File: config.mk
export PLATFORM = asap7
export DESIGN_NAME = alu_op_arbiter
export DESIGN_NICKNAME = d
export VERILOG_FILES = /design/src/rtl/alu_op_arbiter_pkg.sv /design/src/rtl/alu_arb_pick.sv /design/src/rtl/alu_op_arbiter.sv
export SDC_FILE = /design/constraint.sdc
export NUM_CORES = 1
export LEC_CHECK = 0
export ABC_AREA = 1
export BUFFER_PORTS_ARGS = -buffer_cell BUFx2_ASAP7_75t_R
export CORE_MARGIN = 1
export CORE_UTILIZATION = 57
export CORNER = TC
export CTS_BUF_LIST = BUFx16f_ASAP7_75t_R
export CTS_CLUSTER_SIZE = 28
export DETAILED_ROUTE_END_ITERATION = 8
export GPL_TIMING_DRIVEN = 0
export PLACE_DENSITY = 0.83
export SLEW_MARGIN = 0
export SYNTH_ARGS = -nofsm -noshare
export SYNTH_HDL_FRONTEND = slang
export SYNTH_SLANG_ARGS = --single-unit
File: constraint.sdc
# times in ps, capacitances in fF
create_clock -name clk -period 300 [get_ports clk]
set_input_delay 60 -clock clk [delete_from_list [all_inputs] [get_ports clk]]
set_output_delay 60 -clock clk [all_outputs]
set_load 1 [all_outputs]
File: src/rtl/alu_op_arbiter_pkg.sv
// Shared FSM state encoding and operand-select codes for the ALU operand arbiter.
package alu_op_arbiter_pkg;

  typedef enum logic [1:0] {
    ST_IDLE   = 2'd0,
    ST_LAUNCH = 2'd1,
    ST_EXEC   = 2'd2,
    ST_DONE   = 2'd3
  } state_t;

  localparam logic SEL_A = 1'b0;
  localparam logic SEL_B = 1'b1;

endpackage

File: src/rtl/alu_arb_pick.sv
// Combinational winner select between requesters A and B.
// ALU_OP_ARBITER_RR_EN selects round-robin on ties; otherwise A has fixed priority.
module alu_arb_pick
  import alu_op_arbiter_pkg::*;
(
  input  logic req_a,
  input  logic req_b,
`ifdef ALU_OP_ARBITER_RR_EN
  input  logic last_sel,
`endif
  output logic pick_valid,
  output logic pick_sel
);

  always_comb begin
    pick_valid = req_a | req_b;
    pick_sel   = SEL_A;
    if (req_a && req_b) begin
`ifdef ALU_OP_ARBITER_RR_EN
      // The side that did not win last time takes the tie.
      pick_sel = (last_sel == SEL_B) ? SEL_A : SEL_B;
`else
      pick_sel = SEL_A;
`endif
    end else if (req_b) begin
      pick_sel = SEL_B;
    end
  end

endmodule

File: src/rtl/alu_op_arbiter.sv
// Two-port arbiter/sequencer for the shared ALU: grant, launch, wait latency, return result.
// Optional macro ALU_OP_ARBITER_RR_EN enables round-robin tie breaking.
module alu_op_arbiter
  import alu_op_arbiter_pkg::*;
#(
  parameter int WIDTH   = 8,
  parameter int ALU_LAT = 1
) (
  input  logic             clk,
  input  logic             rst_n,
  input  logic             req_a,
  input  logic             req_b,
  output logic             ack_a,
  output logic             ack_b,
  output logic             alu_sel,
  output logic             alu_go,
  input  logic [WIDTH-1:0] alu_y,
  output logic [WIDTH-1:0] result_o,
  output logic             done_a,
  output logic             done_b,
  output logic             busy
);

  localparam logic [3:0] CNT_LOAD = 4'(ALU_LAT - 1);

  state_t     state, state_nx;
  logic [3:0] cnt, cnt_nx;
  logic       sel_nx, go_nx, ack_a_nx, ack_b_nx, done_a_nx, done_b_nx;
  logic       capture;
  logic       pick_valid, pick_sel;

`ifdef ALU_OP_ARBITER_RR_EN
  logic last_sel;

  always_ff @(posedge clk or negedge rst_n) begin
    if (!rst_n) begin
      last_sel <= SEL_B;
    end else if (state == ST_IDLE && pick_valid) begin
      last_sel <= pick_sel;
    end
  end

  alu_arb_pick u_pick (
    .req_a      (req_a),
    .req_b      (req_b),
    .last_sel   (last_sel),
    .pick_valid (pick_valid),
    .pick_sel   (pick_sel)
  );
`else
  alu_arb_pick u_pick (
    .req_a      (req_a),
    .req_b      (req_b),
    .pick_valid (pick_valid),
    .pick_sel   (pick_sel)
  );
`endif

  // The counter is loaded on entry to LAUNCH, so LAUNCH already counts as the
  // first latency cycle and done lands ALU_LAT cycles after alu_go.
  always_comb begin
    state_nx  = state;
    cnt_nx    = cnt;
    sel_nx    = alu_sel;
    go_nx     = 1'b0;
    ack_a_nx  = 1'b0;
    ack_b_nx  = 1'b0;
    done_a_nx = 1'b0;
    done_b_nx = 1'b0;
    capture   = 1'b0;
    case (state)
      ST_IDLE: begin
        if (pick_valid) begin
          state_nx = ST_LAUNCH;
          sel_nx   = pick_sel;
          go_nx    = 1'b1;
          ack_a_nx = (pick_sel == SEL_A);
          ack_b_nx = (pick_sel == SEL_B);
          cnt_nx   = CNT_LOAD;
        end
      end
      ST_LAUNCH, ST_EXEC: begin
        if (cnt == 4'd0) begin
          state_nx  = ST_DONE;
          capture   = 1'b1;
          done_a_nx = (alu_sel == SEL_A);
          done_b_nx = (alu_sel == SEL_B);
        end else begin
          state_nx = ST_EXEC;
          cnt_nx   = cnt - 4'd1;
        end
      end
      ST_DONE: state_nx = ST_IDLE;
      default: state_nx = ST_IDLE;
    endcase
  end

  always_ff @(posedge clk or negedge rst_n) begin
    if (!rst_n) begin
      state    <= ST_IDLE;
      cnt      <= 4'd0;
      alu_sel  <= SEL_A;
      alu_go   <= 1'b0;
      ack_a    <= 1'b0;
      ack_b    <= 1'b0;
      done_a   <= 1'b0;
      done_b   <= 1'b0;
      busy     <= 1'b0;
      result_o <= '0;
    end else begin
      state   <= state_nx;
      cnt     <= cnt_nx;
      alu_sel <= sel_nx;
      alu_go  <= go_nx;
      ack_a   <= ack_a_nx;
      ack_b   <= ack_b_nx;
      done_a  <= done_a_nx;
      done_b  <= done_b_nx;
      busy    <= (state_nx != ST_IDLE);
      if (capture) begin
        result_o <= alu_y;
      end
    end
  end

endmodule

### Word-level counts from Yosys, hierarchy flattened

Cells that the tools add are included.

* bits of input ports: 12
* register bits after elaboration: 21
* output and inout port bits: 15
* word-level logic and storage cells: 47

* bitwise logic cells: 3
* multiplexer cells: 20
* $add $sub $neg: 1
* reduce and logical (&&, ||, !) cells: 8
* equal/unequal tests: 5

Operators by type and width (count)
* 1-bit two-way mux: 15
* 4-bit two-way mux: 2
* 4-bit case mux with 2 select lines: 1
* 2-bit case mux with 3 select lines: 1
* 2-bit equality test (second input constant): 2
* 4-bit zero test: 1
* 2-bit inequality test (second input constant): 2
* 2-bit nonzero test: 2
* 4-bit by 1-bit subtractor with 4-bit output (second input constant): 1
* 3-bit AND reduction: 1
* 2-bit by 1-bit equality test with 1-bit output (second input constant): 1
* 2-bit zero test: 1
* 2-bit two-way mux: 1
* 1-bit NOT: 2
* 2-bit AND reduction: 1
* 2-bit OR reduction: 1
* 1-bit logical AND: 1
* 1-bit bitwise OR: 1

### Longest topological paths before layout

* depth after elaboration: 5
* gate-level depth with buffers: 5
* mapped depth without buffers: 5

### Hierarchy

From an unflattened synthesis, not the netlist that was laid out.

* cell total of the unflattened synthesis: 100
* area, all modules: 16.125 um2

Modules (own cells, without submodules)
* alu_op_arbiter: cells each 96, instances 1, sequential area each 7.961 um2, area each 15.717 um2
* alu_arb_pick: cells each 4, instances 1, sequential area each 0.000 um2, area each 0.408 um2

### Worst setup path after synthesis

No wires, ideal clock.

* kind: flip-flop to flip-flop
* from: register cnt[1]
* to: register result_o[0]
* arrival time: 174.3 ps
* stages on the path, launching flop included: 6
* clock period less this slack: 201.3 ps
* setup time: 26.9 ps
* setup slack: 98.7 ps
* path buffers: 1
* cells stage by stage: DFFASRHQNx1 > NAND2x1 > NOR2x1 > AND3x1 > BUFx6f > OAI21x1

* cells in the longest elaborated chain, start to end: 3

Ends and longest elaborated chain
* start: declaration: RTL line alu_op_arbiter.sv:27 `logic [3:0] cnt, cnt_nx;`
* start signal: assignment: RTL line alu_op_arbiter.sv:112 `cnt <= cnt_nx;`
* 4-bit zero test: RTL line alu_op_arbiter.sv:83 `if (cnt == 4'd0) begin`
* 1-bit two-way mux: RTL line alu_op_arbiter.sv:83
* 1-bit two-way mux: RTL line alu_op_arbiter.sv:71 `case (state)`
* end signal: assignment: RTL line alu_op_arbiter.sv:121 `result_o <= alu_y;`
* end: declaration: RTL line alu_op_arbiter.sv:18 `output logic [WIDTH-1:0] result_o,`

No other way between the ends.
A chain may end at the register's enable or synchronous reset.

### Worst setup path in the final report

* from: register cnt[1]
* to: register done_b

* cells in the longest elaborated chain, start to end: 3

Ends and longest elaborated chain
* 4-bit zero test: RTL line alu_op_arbiter.sv:83
* 1-bit two-way mux: RTL line alu_op_arbiter.sv:83
* 1-bit two-way mux: RTL line alu_op_arbiter.sv:71
* via done_b_nx: RTL line alu_op_arbiter.sv:28 `logic sel_nx, go_nx, ack_a_nx, ack_b_nx, done_a_nx, done_b_nx;`
* end signal: assignment: RTL line alu_op_arbiter.sv:118 `done_b <= done_b_nx;`
* end: declaration: RTL line alu_op_arbiter.sv:20 `output logic done_b,`

The timed path passes the listed nets, and every way through them passes these cells.

==> flow_summary.yaml <==
timing:
  slew_violations: 0
  fin_crit_ps: 212
  slew_headroom_pct: 72.5
  setup_viol: 0
  fmax_mhz: 4720
  setup_tns_ps: 0
  fin_crit_sh_pct: 70.7
  finClkSkew_ps: 1.83
  rsz0062_at_grt: "no"
  final-hold-violation-count: 0
  worst_slew_pin_slew_ps: 87.9
  timing.hold.ws_ps: 36.5
worst_setup_path:
  crit_type: "reg2reg"
  critPathMaxFanout: 10
  reg2reg_slack_ps: 88
  worstRegToRegCells: 3
  worstPathRequired_ps: 317
  critical_path_arrival_ps: 229
  worstReg2RegStart: "cnt[1]"
  startpoint_type: "flop"
  r2r-end: "done_b"
  endpoint_kind: "flop"
layout:
  drive_above_1_share_pct: 26.4
  finalNonFillerCells: 176
  fin_nets: 153
  mostFrequentLayoutCells: "BUFx2 (26), INVx1 (21), DFFASRHQNx1 (21), TIEHIx1 (21), OAI21x1 (10)"
  insertedDiodeCount: 0
  area_delta_synth_final_pct: 33.3
  final_core_utilization_pct: 80.1
  final_common_cell: "BUFx2"
  fillers: 126
global_routing:
  track_usage_pct: 6.11
  grt_pass1_wl_um: 390
  overflow: 0
  grt_pass1_vias: 907
  grt_max_degree: 22
pwr:
  p_per_area_nw_per_um2: 25800
  ir_drop_uv: 13300
  leakagePower_nw: 12.1
  total_power_mw: 0.499
yosys:
  synth_top_area_share_pct: 54.9
  synth_area_leaders: "DFFASRHQNx1 (55%), NAND3x1 (8.8%), OAI21x1 (8.0%), INVx1 (6.0%), NOR2x1 (4.2%)"
  yosys_register_bits: 21
  synth_area_sq_um: 14.5
  synth_compound_area_share_pct: 12.6
  syn_avg_cell_area_sq_um: 0.161
  synth_cells: 90
  synth_area_leader_cell: "DFFASRHQNx1"
  ys_types: 16
  synth_comb_area_leader: "simple AND/OR/NAND/NOR gates"
  seq_area_frac_synth_pct: 54.9
  synthXorXnorAreaFrac_pct: 4.42
  synth_warnings: 1
  synth-simple-area-share_pct: 19.2
  synthAdderAreaFrac_pct: 0
place:
  port_buffers: 26
  gp_congestion: 0.495
  dp_cells: 172
  dp_hpwl_um: 171
floorplan:
  num_rows: 18
  die-height_um: 7.04
  dieArea_sq_um: 49.6
  initial_utilization_pct: 60.1
  die_x_um: 7.04
  pin_count: 27
  coreArea_sq_um: 24.1
drt:
  drtIter0Drc: 6
  wirelength_um: 223
  vias: 895
  ant_nets: 0
  wl_per_cell_um: 1.27
  m2Wirelength_um: 80
  drc: 0
  viasPerCell: 5.09
  wl_m3_um: 108
  first_pass_iters: 2
  wl_m4_um: 19
cts:
  post_cts_resized: 0
  hold_buffers: 0
  htree_levels: 1
  numCtsBuffers: 3
  clk_latency_ps: 36
  cts_tree: "built"
  clk_pin_slew_ps: 10
  cts_sinks: 21
  cts_root_buffer: "BUFx16f"
  postCtsSetupBuffers: 0
  cts_buffer_depth: 2
worst_hold_path:
  min-delay-path-class: "in2async"
job:
  cap_violations: 0
status:
  status: "complete, no violations"
## where the power goes
part	internal, mW	switching, mW
registers	0.132	0.0306
logic	0.103	0.134
clock network	0.0698	0.0291
total	0.305	0.194
## cell families (layout without fill, tap and decap cells)
group,Yosys count,in the layout
compound gates,16,16
xor+xnor,4,4
buf+inv,23,53
flops,21,21
other cells,1,21
simple gates,25,25
## Yosys cell counts
cell type / count
AOI21x1: 4
AO21x1: 1
AND3x1: 4
BUFx6f: 2
OAI21x1: 10
NOR2x1: 7
OA21x2: 1
BUFx3: 1
XOR2x2: 2
TIEHIx1: 1
NAND3x1: 8
NAND2x1: 5
DFFASRHQNx1: 21
XNOR2x2: 2
INVx1: 20
AND4x1: 1
## routing by layer
layer / GRT usage, % / share of wire, % / up-vias
M1: - / - / 354
M2: 12.6 / 36 / 478
M3: 11.9 / 48 / 45
M4: 2.50 / 8.5 / 18
M5: 3.24 / 6.7 / 0
M6: 0 / 0 / 0
M7: 0 / 0 / -
## layout make-up
cell class	instances	area, sq um	area share, %
Sequential cell	21	7.96	41.2
Multi-Input combinational cell	45	5.25	27.1
Timing Repair Buffer	26	1.90	9.80
Tap cell	36	1.05	5.43
Clock buffer	3	0.962	4.98
Tie cell	21	0.919	4.75
Inverter	20	0.875	4.52
Buffer	3	0.379	1.96
Clock inverter	1	0.0437	0.226
## worst max-delay path: stages (launching register included)
cell         delay (ps)
DFFASRHQNx1          73
AND4x1               49
BUFx3                40
AND3x1               31
## stage by stage
step / instance area, sq um / setup WS (ps)
2_1_floorplan: 15.4 / 98.7
3_3_place_gp: 18.3 / 88.4
3_5_place_dp: 18.3 / 85.5
4_1_cts: 19.3 / 87.1
5_1_grt: 19.3 / 77.3
6_report: 19.3 / 88.0
## worst max path at each step
| stage | startpoint | end | slack, ps | cells past startpoint |
|---|---|---|---|---|
| after floorplan | cnt[1] | result_o[0] | 99 | 5 |
| after global placement | cnt[1] | result_o[3] | 88 | 4 |
| after detailed placement | cnt[1] | result_o[0] | 86 | 5 |
| after CTS | state[1] | cnt[2] | 87 | 5 |
| after global routing | state[1] | cnt[1] | 77 | 5 |
| final | cnt[1] | done_b | 88 | 3 |
## registers in the layout (all words and copies together) (netlist names)
name      cells
state         2
alu_go        1
ack_a         1
busy          1
result_o      8
ack_b         1
done_a        1
done_b        1
cnt           4
alu_sel       1
Note: power is estimated with default switching activity, not from simulation.
